[src/rtl/ts_packet_arbiter.sv]
// ============================================================================
// Module   : ts_packet_arbiter
// Purpose  : Packet-atomic round-robin arbiter feeding one TS FIFO write port.
// Revision : 1.0  initial release
// ============================================================================
`default_nettype none

module ts_packet_arbiter #(
  parameter int NUM_SRC = 2,
  parameter int PKT_LEN = 188,
  parameter int CNT_W   = 16
) (
  input  logic                 clk,
  input  logic                 rst_n,
  input  logic [8*NUM_SRC-1:0] src_data_i,
  input  logic [NUM_SRC-1:0]   src_valid_i,
  input  logic [NUM_SRC-1:0]   src_sync_i,
  output logic [NUM_SRC-1:0]   src_ready_o,
  input  logic [NUM_SRC-1:0]   src_enable_i,
  input  logic                 fifo_full_i,
  output logic                 fifo_w_en_o,
  output logic [9:0]           fifo_data_o,
  output logic [NUM_SRC-1:0]   grant_o,
  output logic [CNT_W-1:0]     pkt_count_o,
  output logic [CNT_W-1:0]     err_count_o
);

  localparam int IDX_W  = (NUM_SRC > 1) ? $clog2(NUM_SRC) : 1;
  localparam int BCNT_W = (PKT_LEN > 1) ? $clog2(PKT_LEN) : 1;
  localparam logic [BCNT_W-1:0] C_LAST_BYTE = BCNT_W'(PKT_LEN - 1);
  localparam logic [IDX_W-1:0]  C_LAST_INIT = IDX_W'(NUM_SRC - 1);

  typedef enum logic [0:0] {
    IDLE = 1'b0,
    XFER = 1'b1
  } state_e;

  state_e             state_q, state_d;
  logic [IDX_W-1:0]   g_q, g_d;
  logic [IDX_W-1:0]   last_q, last_d;
  logic [BCNT_W-1:0]  bcnt_q, bcnt_d;
  logic [CNT_W-1:0]   pkt_q, pkt_d;
  logic [CNT_W-1:0]   err_q, err_d;

  logic [7:0]         w_bytes [NUM_SRC];
  logic [NUM_SRC-1:0] w_cand;
  logic [NUM_SRC-1:0] w_drop;
  logic               w_found;
  logic [IDX_W-1:0]   w_win;
  logic               w_xfer;

  generate
    for (genvar gi = 0; gi < NUM_SRC; gi++) begin : g_unpack
      assign w_bytes[gi] = src_data_i[8*gi +: 8];
    end
  endgenerate

  assign w_cand = src_enable_i & src_valid_i & src_sync_i;
  assign w_drop = src_valid_i & ~src_sync_i;
  assign w_xfer = (state_q == XFER) & src_valid_i[g_q] & ~fifo_full_i;

  // Offsets are scanned from farthest to nearest so the source right after
  // the last-served one is written last and therefore wins.
  always_comb begin
    w_found = 1'b0;
    w_win   = '0;
    for (int k = NUM_SRC; k >= 1; k--) begin
      for (int i = 0; i < NUM_SRC; i++) begin
        if (w_cand[i] && (((int'(last_q) + k) % NUM_SRC) == i)) begin
          w_found = 1'b1;
          w_win   = IDX_W'(i);
        end
      end
    end
  end

  always_comb begin
    state_d     = state_q;
    g_d         = g_q;
    last_d      = last_q;
    bcnt_d      = bcnt_q;
    pkt_d       = pkt_q;
    err_d       = err_q;
    src_ready_o = '0;
    grant_o     = '0;
    fifo_w_en_o = w_xfer;
    fifo_data_o = {w_bytes[g_q], 1'b1, src_sync_i[g_q]};

    case (state_q)
      IDLE: begin
        src_ready_o = w_drop;
        if (|w_drop && (err_q != '1)) begin
          err_d = err_q + 1'b1;
        end
        if (w_found) begin
          g_d     = w_win;
          bcnt_d  = '0;
          state_d = XFER;
        end
      end
      XFER: begin
        grant_o[g_q]     = 1'b1;
        src_ready_o[g_q] = ~fifo_full_i;
        if (w_xfer) begin
          bcnt_d = bcnt_q + 1'b1;
          // A stray sync inside a packet is forwarded as data but still counted.
          if (src_sync_i[g_q] && (bcnt_q != '0) && (err_q != '1)) begin
            err_d = err_q + 1'b1;
          end
          if (bcnt_q == C_LAST_BYTE) begin
            pkt_d   = pkt_q + 1'b1;
            last_d  = g_q;
            bcnt_d  = '0;
            state_d = IDLE;
          end
        end
      end
      default: state_d = IDLE;
    endcase
  end

  always_ff @(posedge clk or negedge rst_n) begin
    if (!rst_n) begin
      state_q <= IDLE;
      g_q     <= '0;
      last_q  <= C_LAST_INIT;
      bcnt_q  <= '0;
      pkt_q   <= '0;
      err_q   <= '0;
    end else begin
      state_q <= state_d;
      g_q     <= g_d;
      last_q  <= last_d;
      bcnt_q  <= bcnt_d;
      pkt_q   <= pkt_d;
      err_q   <= err_d;
    end
  end

  assign pkt_count_o = pkt_q;
  assign err_count_o = err_q;

endmodule

`default_nettype wire

[config.mk]
export PLATFORM = asap7
export DESIGN_NAME = ts_packet_arbiter
export DESIGN_NICKNAME = d
export VERILOG_FILES = /design/src/rtl/ts_packet_arbiter.sv
export SDC_FILE = /design/constraint.sdc
export NUM_CORES = 1
export LEC_CHECK = 0
export BUFFER_PORTS_ARGS = -buffer_cell BUFx2_ASAP7_75t_R
export CAP_MARGIN = 20
export CORE_MARGIN = 3
export CORE_UTILIZATION = 49
export CORNER = BC
export DETAILED_ROUTE_END_ITERATION = 12
export PLACE_DENSITY = 0.79
export RECOVER_POWER = 100
export SYNTH_ARGS = -nofsm -noshare
export SYNTH_HDL_FRONTEND = slang
export SYNTH_SLANG_ARGS = --single-unit
[constraint.sdc]
# times in ps, capacitances in fF
create_clock -name clk -period 255 [get_ports clk]
set_clock_uncertainty 20 [all_clocks]
set_input_delay 25.5 -clock clk [delete_from_list [all_inputs] [get_ports clk]]
set_output_delay 25.5 -clock clk [all_outputs]
set_load 2 [all_outputs]
# After elaboration in Yosys (flattened, before gate mapping)

Index checks and enable logic that the tools add are counted.

Register bits after elaboration: 43
Latch bits: 0
RAM bits: 0
Bits in read-only memories: 0
Input port bits: 25
Output and inout bits: 47
Word-level logic and storage cells: 80
Memories kept: 0

$add $sub $neg: 5
Multiply operators: 0
Div/mod/pow operators: 0
$lt $le $gt $ge: 3
Equality and inequality tests: 8
Shift operators: 0
Mux-type cells: 30
Bitwise logic cells: 12
Reduce and logical (&&, ||, !) cells: 16

Operators by type and width:

| operator                                                              | number |
|---|---|
| 32-bit zero test                                                      | 2 |
| 16-bit two-way mux                                                    | 3 |
| 8-bit two-way mux                                                     | 6 |
| 16-bit by 1-bit adder with 16-bit output (second input constant)      | 2 |
| 16-bit one-hot mux with 2 select lines                                | 1 |
| 16-bit != test (second input constant)                                | 1 |
| 8-bit one-hot mux with 2 select lines                                 | 1 |
| 1-bit two-way mux                                                     | 15 |
| 8-bit by 1-bit adder with 8-bit output (second input constant)        | 1 |
| 2-bit AND                                                             | 4 |
| 8-bit == test (second input constant)                                 | 1 |
| 1-bit logical AND                                                     | 8 |
| 8-bit nonzero test                                                    | 1 |
| 2-bit != test (second input constant)                                 | 3 |
| 3-bit AND reduction                                                   | 2 |
| 2-bit == test (second input constant)                                 | 2 |
| 2-bit one-hot mux with 2 select lines                                 | 1 |
| 2-bit AND reduction                                                   | 2 |
| 1-bit adder (second input constant)                                   | 2 |
| 1-bit AND                                                             | 2 |
| 1-bit AND (first input constant)                                      | 2 |
| 2-bit >= comparator (second input constant)                           | 1 |
| 1-bit by 2-bit < comparator with 1-bit output (second input constant) | 1 |
| 2-bit two-way mux                                                     | 1 |
| other kinds (8)                                                       | 9 |

# Depth between registers and ports, before layout

Gate-level depths: netlist (run 1).

Word-level depth: 10
Mapped depth: 8
Gate-level depth less buffers: 6

# Worst setup path after synthesis (run 1)

No wires, ideal clock.

Kind: register to register
From: register bcnt_q[5]
To: register pkt_q[14], in the netlist pkt_count_o[14]
Setup time: 14.7 ps
Data arrival time: 237.1 ps
Data required time: 220.3 ps
Setup slack: -16.8 ps
Cell stages (with the launch flop): 7
Buffers on the path: 0
Clock period less this slack: 271.8 ps
Cells stage by stage: DFFASRHQNx1 -> OR4x1 -> OR4x1 -> OR4x1 -> OR5x1 -> OR4x1 -> XNOR2x2

Word-level cells in the longest chain between the ends: 2

RTL lines:

| element                              | RTL line | source |
|---|---|---|
| start: declaration                   | 41       | `logic [BCNT_W-1:0] bcnt_q, bcnt_d;` |
| start signal: assignment             | 134      | `bcnt_q <= bcnt_d;` |
| 8-bit == test                        | 110      | `if (bcnt_q == C_LAST_BYTE) begin` |
| 3-bit AND reduction (no source line) | -        |  |
| end signal: assignment               | 135      | `pkt_q <= pkt_d;` |
| end: declaration                     | 42       | `logic [CNT_W-1:0] pkt_q, pkt_d;` |

Every way passes these cells.
A chain may end at the register's enable or synchronous reset.

# Final worst setup path (run 1)

From: register bcnt_q[7]
To: register pkt_q[14], in the netlist pkt_count_o[14]

The elaborated chain is that of the path after synthesis.

==> metrics.cfg, run 1 <==
[synthesis]
syn_area_um2 = 34.95
ys_top_cells_by_area = DFFASRHQNx1 (47%), XNOR2x2 (9.6%), INVx1 (5.3%), AND2x2 (5.0%), OR4x1 (5.0%)
synth.top_cell.area_share_pct = 46.64
yosysTopAreaCell = DFFASRHQNx1
ys_types = 25
synth_most_common_cell = DFFASRHQNx1
synth_warnings = 1
synth_ff_type = DFFASRHQNx1
ys_seq_elements = 43
postSynthCellCount = 246
ys_seq_area_share_pct = 46.64
synth_common_cells = DFFASRHQNx1 (43), INVx1 (42), XNOR2x2 (21), AND2x2 (20), OR3x1 (19)
syn_avg_cell_area_um2 = 0.1421
async_reset_ff_share_pct = 100.0

[drt]
vias = 2694
vias_per_cell = 5.857
dr_wl_m3_um = 390
postRouteAntennaNets = 0
post_drt_wl_per_cell_um = 1.852
dr.first_iter.drc_count = 33
first_pass_iters = 4
wl_um = 852
m4_length_um = 172
drt-m2-wl_um = 264
routed.top_layer = M5
drcViolationCount = 0

[die]
initial_utilization_pct = 51.55
die_w_um = 14.45
num_rows = 30
die-area_um2 = 208.7
die_h_um = 14.45
core_area_um2 = 67.80
io_pins = 72

[clock_network]
clk_pin_slew_worst_paths_ps = 31
clock_sinks = 43
cts_resized = 0
cts_buffer_depth = 2
cts_tree = built
cts-root-buf = BUFx2
cts_buffers = 5
htreeDepth = 2
insertion_delay_ps = 41

[cells_and_area]
final_area_um2 = 47.18
areaGrowthSynthToFinish_pct = 35.00
fin_nets = 424
drive_gt1_share_pct = 43.75
utilization_pct = 69.59
n_antenna_cell = 0
fillCellCount = 376

[worst_setup_path]
max_stage_delay_ps = 47
crit_fanout = 5
crit_end = pkt_count_o[14]
path_class = reg -> reg
r2r_cells = 6
crit_path_top_delay_cell = DFFASRHQNx1
path_cells = OR4x1 > OR4x1 > OR4x1 > OR5x1 > OR4x1 > XNOR2x2
critPathArrivalTime_ps = 265
start_kind = register
worst_path_most_repeated_cell = OR4x1
critPathLaunch = bcnt_q[7]
end_kind = register
reg2reg_setup_slack_ps = -0.7
required_ps = 264
r2r_start = bcnt_q[7]
r2r_end = pkt_count_o[14]

[global_routing]
grt_pass1_wl_um = 1325
first_global_vias = 2634
grt.total_usage_pct = 4.934
grt_overflow_total = 0
grt_max_degree = 27

[placed_design]
place_congestion = 0.5290
place.port_buffers = 70
post-place-ws_ps = 1.630
place_area_um2 = 45.45
dpl.hpwl_um = 709.8

[power_and_ir_drop]
vdd.ir_drop.worst_uv = 3668
p_leak_nw = 26.58
power.density_nw_per_um2 = 17890

[timing]
final_max_slew_viol_count = 0
period_minus_slack_ps = 255.7
fmax_ghz = 3.912
min_period_over_period_pct = 100.3
tightestPinTransition_ps = 91.97
slew_headroom_pct = 71.26
hold_violations = 0
timing.final.ws_setup_ps = -0.6541
tns_ps = -0.6541
hold_slack_ps = 1.471
setup-violations-final = 1
rsz0062_at_grt = true

[run_status]
status = complete, but fails checks
violations = setup timing

[min_path]
hold_path_class = in -> async

[job]
drv_cap = 0

worst min-delay path by stage:
stage | endpoint | slack [ps] | from
finish | last_q | 1 | rst_n
global route | last_q | 1 | rst_n
CTS | last_q | 1 | rst_n
detailed placement | err_count_o[15] | 21 | err_count_o[15]
global placement | err_count_o[15] | 21 | err_count_o[15]
floorplan | last_q | -20 | rst_n
flip-flops by register name (all words and copies together), names as in the netlist:
name and flops:
err_count_o 16, last_q 1, pkt_count_o 16, bcnt_q 8
state_q 1, g_q 1
routing by layer:
metal  vias to the layer above  GRT usage [%]
M1                        1073              -
M2                        1425          8.530
M3                         170          9.488
M4                          26          5.064
M5                           0          1.272
M6                           0              0
M7                           -              0
final cells by class:
class,count,area (µm²),area share [%]
clock buffers,6,0.5395,1.143
clock inverters,2,0.1895,0.4017
inverters,42,1.837,3.894
well taps,60,1.750,3.708
flip-flops and latches,43,16.30,34.55
repair buffers,111,8.442,17.89
multi-input cells,152,16.20,34.33
tie cells,44,1.925,4.079
critical path, delay by kind of cell, from the launching register on:
family                    cells  cell delay [ps]
xor gates and xnor gates      1               21
DFF                           1               47
and+or+nand+nor               5              154
repair_timing:
| action | CTS | global route |
|---|---|---|
| endpoints found under the hold margin | 29 | 0 |
| hold buffers | 10 | 0 |
| pin swaps | 2 | 2 |
| endpoints found under the setup margin | 3 | 10 |
| setup buffers | 0 | 5 |
kinds of logic after synthesis:
group / synth area share [%]
other cells: 0.1252
flops: 46.64
buf+inv: 6.925
simple gates: 23.86
xor+xnor: 10.14
compound gates: 12.31
stage by stage:
step	cells	power, mW
floorplan	289	0.5620
global placement	437	0.6991
detailed placement	437	0.7037
CTS	455	0.8448
global route	460	0.8768
finish	460	0.8441
where the power goes:
group	switching (mW)	total, mW	internal (mW)
clock network	0.0896	0.140	0.0507
registers	0.0369	0.304	0.267
logic	0.195	0.400	0.205
layout by cell type, fill, tap and decap left out, types with 15 or more instances in the layout:
cell type / n
OR4x1: 17
TIEHIx1: 44
BUFx3: 19
OR3x1: 18
BUFx2: 96
INVx1: 42
XNOR2x2: 21
AND2x2: 20
DFFASRHQNx1: 43
AO21x1: 15
No activity file was read; power rests on OpenSTA's default activity.
==> run 2: changes to the inputs <==
- HOLD_SLACK_MARGIN: default -> 6.0
==> run 2 against run 1 <==
Effect of this change:
- the flow still finishes with violations (setup timing)
- routed wire length down 0.47%
- fmax hardly changed
- utilization increased by 0.11 points
- sequential cell count unchanged
- worst setup slack got worse by 0.083 ps
- via count is 0.45% lower
- total power rose by 0.20%
- first-iteration DRC count is 15% lower
- non-clock buffer count grew 1
==> metrics.cfg, run 2 (synthesis gave the netlist of run 1 again) <==
[die]
io_pins = 72  ; unchanged
die_w_um = 14.45  ; unchanged
core_area_um2 = 67.80  ; unchanged
initial_utilization_pct = 51.55  ; unchanged
die_h_um = 14.45  ; unchanged
num_rows = 30  ; unchanged
die-area_um2 = 208.7  ; unchanged

[worst_setup_path]
start_kind = register  ; unchanged
end_kind = register  ; unchanged
path_class = reg -> reg  ; unchanged
r2r_start = bcnt_q[7]  ; unchanged
crit_fanout = 5  ; unchanged
r2r_end = pkt_count_o[14]  ; unchanged
reg2reg_setup_slack_ps = -0.7  ; about the same
critPathArrivalTime_ps = 265  ; about the same
r2r_cells = 6  ; unchanged
required_ps = 264  ; about the same

[power_and_ir_drop]
swShare_pct = 38.06  ; was 38.15%
power_frac_comb_pct = 47.5  ; was 47.4%
p_leak_nw = 26.64  ; was 26.58 nW
vdd.ir_drop.worst_uv = 3667  ; was 3668 µV
power.internal_uw = 523.8  ; was 522.1 µW
power.density_nw_per_um2 = 17900  ; was 17,890 nW/µm²
p_switching_uw = 321.9  ; was 322.0 µW
clkPwrFrac_pct = 16.6  ; about the same
power_frac_seq_pct = 35.9  ; was 36.0%

[timing]
fmax_ghz = 3.910  ; was 3.912 GHz
period_minus_slack_ps = 255.7  ; about the same
min_period_over_period_pct = 100.3  ; about the same
slew_headroom_pct = 71.09  ; was 71.26%
setup-violations-final = 1  ; unchanged
tns_ps = -0.7370  ; was -0.6541 ps
tightestPinTransition_ps = 92.52  ; was 91.97 ps
rsz0062_at_grt = true  ; unchanged
timing.final.ws_setup_ps = -0.7370  ; was -0.6541 ps
hold_violations = 0  ; unchanged
hold_slack_ps = 9.160  ; was 1.471 ps
final_max_slew_viol_count = 0  ; unchanged

[global_routing]
grt_overflow_total = 0  ; unchanged
grt_util_m4_pct = 5.064  ; unchanged
grt_use_m2_pct = 8.383  ; was 8.530%
grt_pass1_wl_um = 1318  ; was 1325 µm
m3_usage_pct = 9.459  ; was 9.488%
grt.total_usage_pct = 4.895  ; was 4.934%
top_usage_layer = M3  ; unchanged
first_global_vias = 2642  ; was 2,634
grt_max_degree = 28  ; was 27

[cells_and_area]
n_antenna_cell = 0  ; unchanged
final_common_cell = BUFx2  ; unchanged
final_cells = 461  ; was 460
fin_nets = 425  ; was 424
areaGrowthSynthToFinish_pct = 35.21  ; was 35.00%
final_cell_mix = BUFx2 (97), TIEHIx1 (44), DFFASRHQNx1 (43)  ; was BUFx2 (96), TIEHIx1 (44), DFFASRHQNx1 (43)
drive_gt1_share_pct = 43.89  ; was 43.75%

[drt]
postRouteAntennaNets = 0  ; unchanged
dr.first_iter.drc_count = 28  ; was 33
vias_per_cell = 5.818  ; was 5.857
drcViolationCount = 0  ; unchanged
wl_um = 848  ; was 852 µm
first_pass_iters = 2  ; was 4
post_drt_wl_per_cell_um = 1.839  ; was 1.852 µm
vias = 2682  ; was 2,694

[clock_network]
clock_sinks = 43  ; unchanged
htreeDepth = 2  ; unchanged
cts_tree = built  ; unchanged
insertion_delay_ps = 41  ; about the same
cts-root-buf = BUFx2  ; unchanged
cts_buffer_depth = 2  ; unchanged
cts_buffers = 5  ; unchanged
clk_pin_slew_worst_paths_ps = 31  ; about the same
cts_resized = 0  ; unchanged

[placed_design]
place.port_buffers = 70  ; unchanged
dpl.cell_count = 437  ; unchanged
dpl.hpwl_um = 709.8  ; unchanged
place_congestion = 0.5290  ; unchanged

[job]
drv_cap = 0  ; unchanged

[run_status]
status = complete, but fails checks  ; unchanged
violations = setup timing  ; unchanged

[min_path]
min_path_cells = 4
hold-path-endpoint = g_q
hold_start = src_enable_i[0]
hold_path_class = in -> reg  ; was in -> async

-- run 2: how the worst max path moves through the flow --
stage	start	end	slack, ps	depth (start not counted)
after CTS	bcnt_q[4]	pkt_count_o[14]	-2	6
after global routing	bcnt_q[4]	pkt_count_o[14]	-6	6
after detailed placement	bcnt_q[4]	pkt_count_o[14]	2	6
final	bcnt_q[7]	pkt_count_o[14]	-0.7	6
after floorplan	bcnt_q[5]	pkt_count_o[14]	-14	6
after global placement	bcnt_q[7]	pkt_count_o[14]	4	6
-- run 2: area by class of cell --
class / count / area [µm²]
flip-flops and latches: 43 / 16.30
fillers: 376 / 20.54
inverters: 42 / 1.837
repair buffers: 112 / 8.515
well taps: 60 / 1.750
clock inverters: 2 / 0.1895
multi-input cells: 152 / 16.20
clock buffers: 6 / 0.5395
tie cells: 44 / 1.925
-- run 2: repair_timing --
| item | in CTS | in global routing |
|---|---|---|
| pin swaps | 2 | 2 |
| endpoints found under the hold margin | 30 | 0 |
| endpoints found under the setup margin | 3 | 10 |
| hold buffers | 11 | 0 |
| gates cloned | 0 | 0 |
| setup buffers | 0 | 5 |
-- run 2: critical path: stages (launching register included) --
cell and delay [ps]:
DFFASRHQNx1 48, OR4x1 28, OR4x1 26, OR4x1 29
OR5x1 42, OR4x1 30, XNOR2x2 21
-- run 2: metrics by stage --
stage / area (µm²) / power, mW / setup slack (ps) / util (%)
after floorplan: 36.86 / 0.5620 / -13.93 / -
after global placement: 45.45 / 0.6991 / 4.039 / 67.03
after detailed placement: 45.45 / 0.7037 / 1.630 / 67.03
after CTS: 46.98 / 0.8469 / -1.589 / 69.29
after global routing: 47.25 / 0.8789 / -6.174 / 69.70
final: 47.25 / 0.8458 / -0.7370 / 69.70
-- run 2: per-layer routing --
metal  part of all wire, %  routed length, µm  up-vias
M6                       0                  0        0
M7                       0                  0        -
M5                     2.7                 23        0
M1                       -                  -     1075
M3                      46                391      157
M2                      31                261     1424
M4                      20                171       26
-- run 2: power groups by stage --
stage               sequential (mW)  clock [mW]  combinational, mW
global placement              0.310           0              0.389
global route                  0.308       0.148              0.424
floorplan                     0.326           0              0.236
finish                        0.304       0.140              0.402
detailed placement            0.311           0              0.393
CTS                           0.304       0.141              0.401
==> run 3: changes to the inputs <==
- CELL_PAD_IN_SITES_DETAIL_PLACEMENT: default -> 0
- CELL_PAD_IN_SITES_GLOBAL_PLACEMENT: default -> 2
- CORE_UTILIZATION: 49 -> 31
- PLACE_DENSITY: 0.79 -> 0.78
- SETUP_SLACK_MARGIN: default -> 2.0
==> run 3 against run 2 <==
Effect of this change:
- die area up 32%
- global-route usage fell by 1.0 points
- final area up 1.6%
- the run now ends clean
- largest cell class unchanged
==> metrics.cfg, run 3 (synthesis gave the netlist of run 1 again) <==
[power_and_ir_drop]
vdd.ir_drop.worst_uv = 6022  ; was 3667 µV
power.density_nw_per_um2 = 17760  ; was 17,900 nW/µm²
power.total_uw = 852.6  ; was 845.8 µW
p_leak_nw = 26.72  ; was 26.64 nW

[min_path]
hold_start = src_enable_i[0]  ; unchanged
min_path_cells = 4  ; unchanged
hold-path-endpoint = g_q  ; unchanged
hold_path_class = in -> reg  ; unchanged

[clock_network]
clock_sinks = 43  ; unchanged
cts_resized = 0  ; unchanged
cts_tree = built  ; unchanged
cts_buffers = 5  ; unchanged
cts_buffer_depth = 2  ; unchanged
cts-root-buf = BUFx2  ; unchanged
clk_pin_slew_worst_paths_ps = 29  ; was 31 ps
htreeDepth = 2  ; unchanged
insertion_delay_ps = 41  ; about the same

[cells_and_area]
fin_nets = 429  ; was 425
final_cells = 481  ; was 461
final_cell_mix = BUFx2 (105), TIEHIx1 (44), DFFASRHQNx1 (43)  ; was BUFx2 (97), TIEHIx1 (44), DFFASRHQNx1 (43)
final_area_um2 = 48.00  ; was 47.25 µm²
areaGrowthSynthToFinish_pct = 37.34  ; was 35.21%
drive_gt1_share_pct = 44.44  ; was 43.89%
final_common_cell = BUFx2  ; unchanged
n_antenna_cell = 0  ; unchanged
utilization_pct = 44.20  ; was 69.70%

[die]
die_h_um = 16.62  ; was 14.45 µm
die-area_um2 = 276.1  ; was 208.7 µm²
num_rows = 38  ; was 30
io_pins = 72  ; unchanged
initial_utilization_pct = 32.18  ; was 51.55%
core_area_um2 = 108.6  ; was 67.80 µm²
die_w_um = 16.62  ; was 14.45 µm

[drt]
vias = 2702  ; was 2,682
first_pass_iters = 2  ; unchanged
post_drt_wl_per_cell_um = 1.854  ; was 1.839 µm
dr.first_iter.drc_count = 66  ; was 28
drcViolationCount = 0  ; unchanged
vias_per_cell = 5.617  ; was 5.818
postRouteAntennaNets = 0  ; unchanged
wl_um = 892  ; was 848 µm

[worst_setup_path]
crit_fanout = 4  ; was 5
r2r_cells = 6  ; unchanged
path_cells = OR4x1 > OR4x1 > OR4x1 > OR5x1 > OR4x1 > XNOR2x2  ; unchanged
path_class = reg -> reg  ; unchanged
r2r_start = bcnt_q[5]  ; was bcnt_q[7]
required_ps = 264  ; about the same
critPathArrivalTime_ps = 262  ; was 265 ps
max_stage_delay_ps = 48  ; about the same
crit_path_top_delay_cell = DFFASRHQNx1  ; unchanged
end_kind = register  ; unchanged
start_kind = register  ; unchanged
reg2reg_setup_slack_ps = 2  ; was -0.7 ps
worst_path_most_repeated_cell = OR4x1  ; unchanged
r2r_end = pkt_count_o[14]  ; unchanged

[run_status]
status = finished, final reports clean  ; was complete, but fails checks

[global_routing]
grt.total_usage_pct = 3.852  ; was 4.895%
first_global_vias = 2617  ; was 2,642
grt_pass1_wl_um = 1370  ; was 1318 µm
grt_overflow_total = 0  ; unchanged
grt_max_degree = 30  ; was 28

[timing]
rsz0062_at_grt = true  ; unchanged
min_period_over_period_pct = 99.15  ; was 100.3%
hold_violations = 0  ; unchanged
setup-violations-final = 0  ; was 1
tns_ps = 0  ; was -0.7370 ps
final_max_slew_viol_count = 0  ; unchanged
fmax_ghz = 3.955  ; was 3.910 GHz
period_minus_slack_ps = 252.8  ; was 255.7 ps
slew_headroom_pct = 67.29  ; was 71.09%
tightestPinTransition_ps = 104.7  ; was 92.52 ps

[placed_design]
dpl.cell_count = 453  ; was 437
place.port_buffers = 70  ; unchanged
place_area_um2 = 45.91  ; was 45.45 µm²
place_congestion = 0.5252  ; was 0.5290
dpl.hpwl_um = 731.3  ; was 709.8 µm

[job]
drv_cap = 0  ; unchanged

[run 3: cell count changes in the layout (fill, tap and decap cells not counted)]
cell	before	now
BUFx3	19	16
BUFx8	1	0
INVx5	1	0
BUFx12	0	1
BUFx2	97	105
[run 3: layout make-up]
type                            instances  area (µm²)
Multi-Input combinational cell        152       16.20
Clock buffer                            7      0.6707
Fill cell                             623       60.59
Clock inverter                          1     0.08748
Tap cell                               76       2.216
Timing Repair Buffer                  116       8.763
Sequential cell                        43       16.30
Inverter                               42       1.837
Tie cell                               44       1.925
[run 3: how the worst max path moves through the flow]
stage | slack (ps) | startpoint | cells after the start | end
4_1_cts | 2 | bcnt_q[7] | 6 | pkt_count_o[14]
5_1_grt | -2 | bcnt_q[5] | 6 | pkt_count_o[14]
3_5_place_dp | 4 | bcnt_q[7] | 6 | pkt_count_o[14]
2_1_floorplan | -14 | bcnt_q[5] | 6 | pkt_count_o[14]
6_report | 2 | bcnt_q[5] | 6 | pkt_count_o[14]
3_3_place_gp | 7 | bcnt_q[7] | 6 | pkt_count_o[14]
[run 3: power breakdown]
| group | switching, mW | internal [mW] |
|---|---|---|
| Clock | 0.0849 | 0.0608 |
| Sequential | 0.0361 | 0.267 |
| Combinational | 0.194 | 0.210 |
[run 3: stage by stage]
step	hold WS [ps]	worst slack [ps]
after floorplan	-20.29	-13.93
after global placement	21.40	7.148
after detailed placement	22.18	4.217
after CTS	7.971	1.800
after global routing	7.752	-2.392
final	9.864	2.163
[run 3: critical path: cells and delay by family, from the launching register on]
kind	cells	cell delay, ps
flops	1	48
simple gates	5	152
xor+xnor	1	21
[run 3: per-layer routing]
layer | GRT usage [%] | wire [µm] | part of all wire [%] | vias up
M1 | - | - | - | 1084
M6 | 0 | 0 | 0 | 0
M3 | 6.502 | 363 | 41 | 135
M5 | 1.176 | 27 | 3.0 | 0
M4 | 4.243 | 181 | 20 | 27
M2 | 7.263 | 318 | 36 | 1456
M7 | 0 | 0 | 0 | -
[run 3: what timing repair did]
action	CTS	global route
hold buffers	13	0
setup endpoints to repair	2	14
hold endpoints to repair	33	0
setup buffers	0	7
pin swaps	1	3
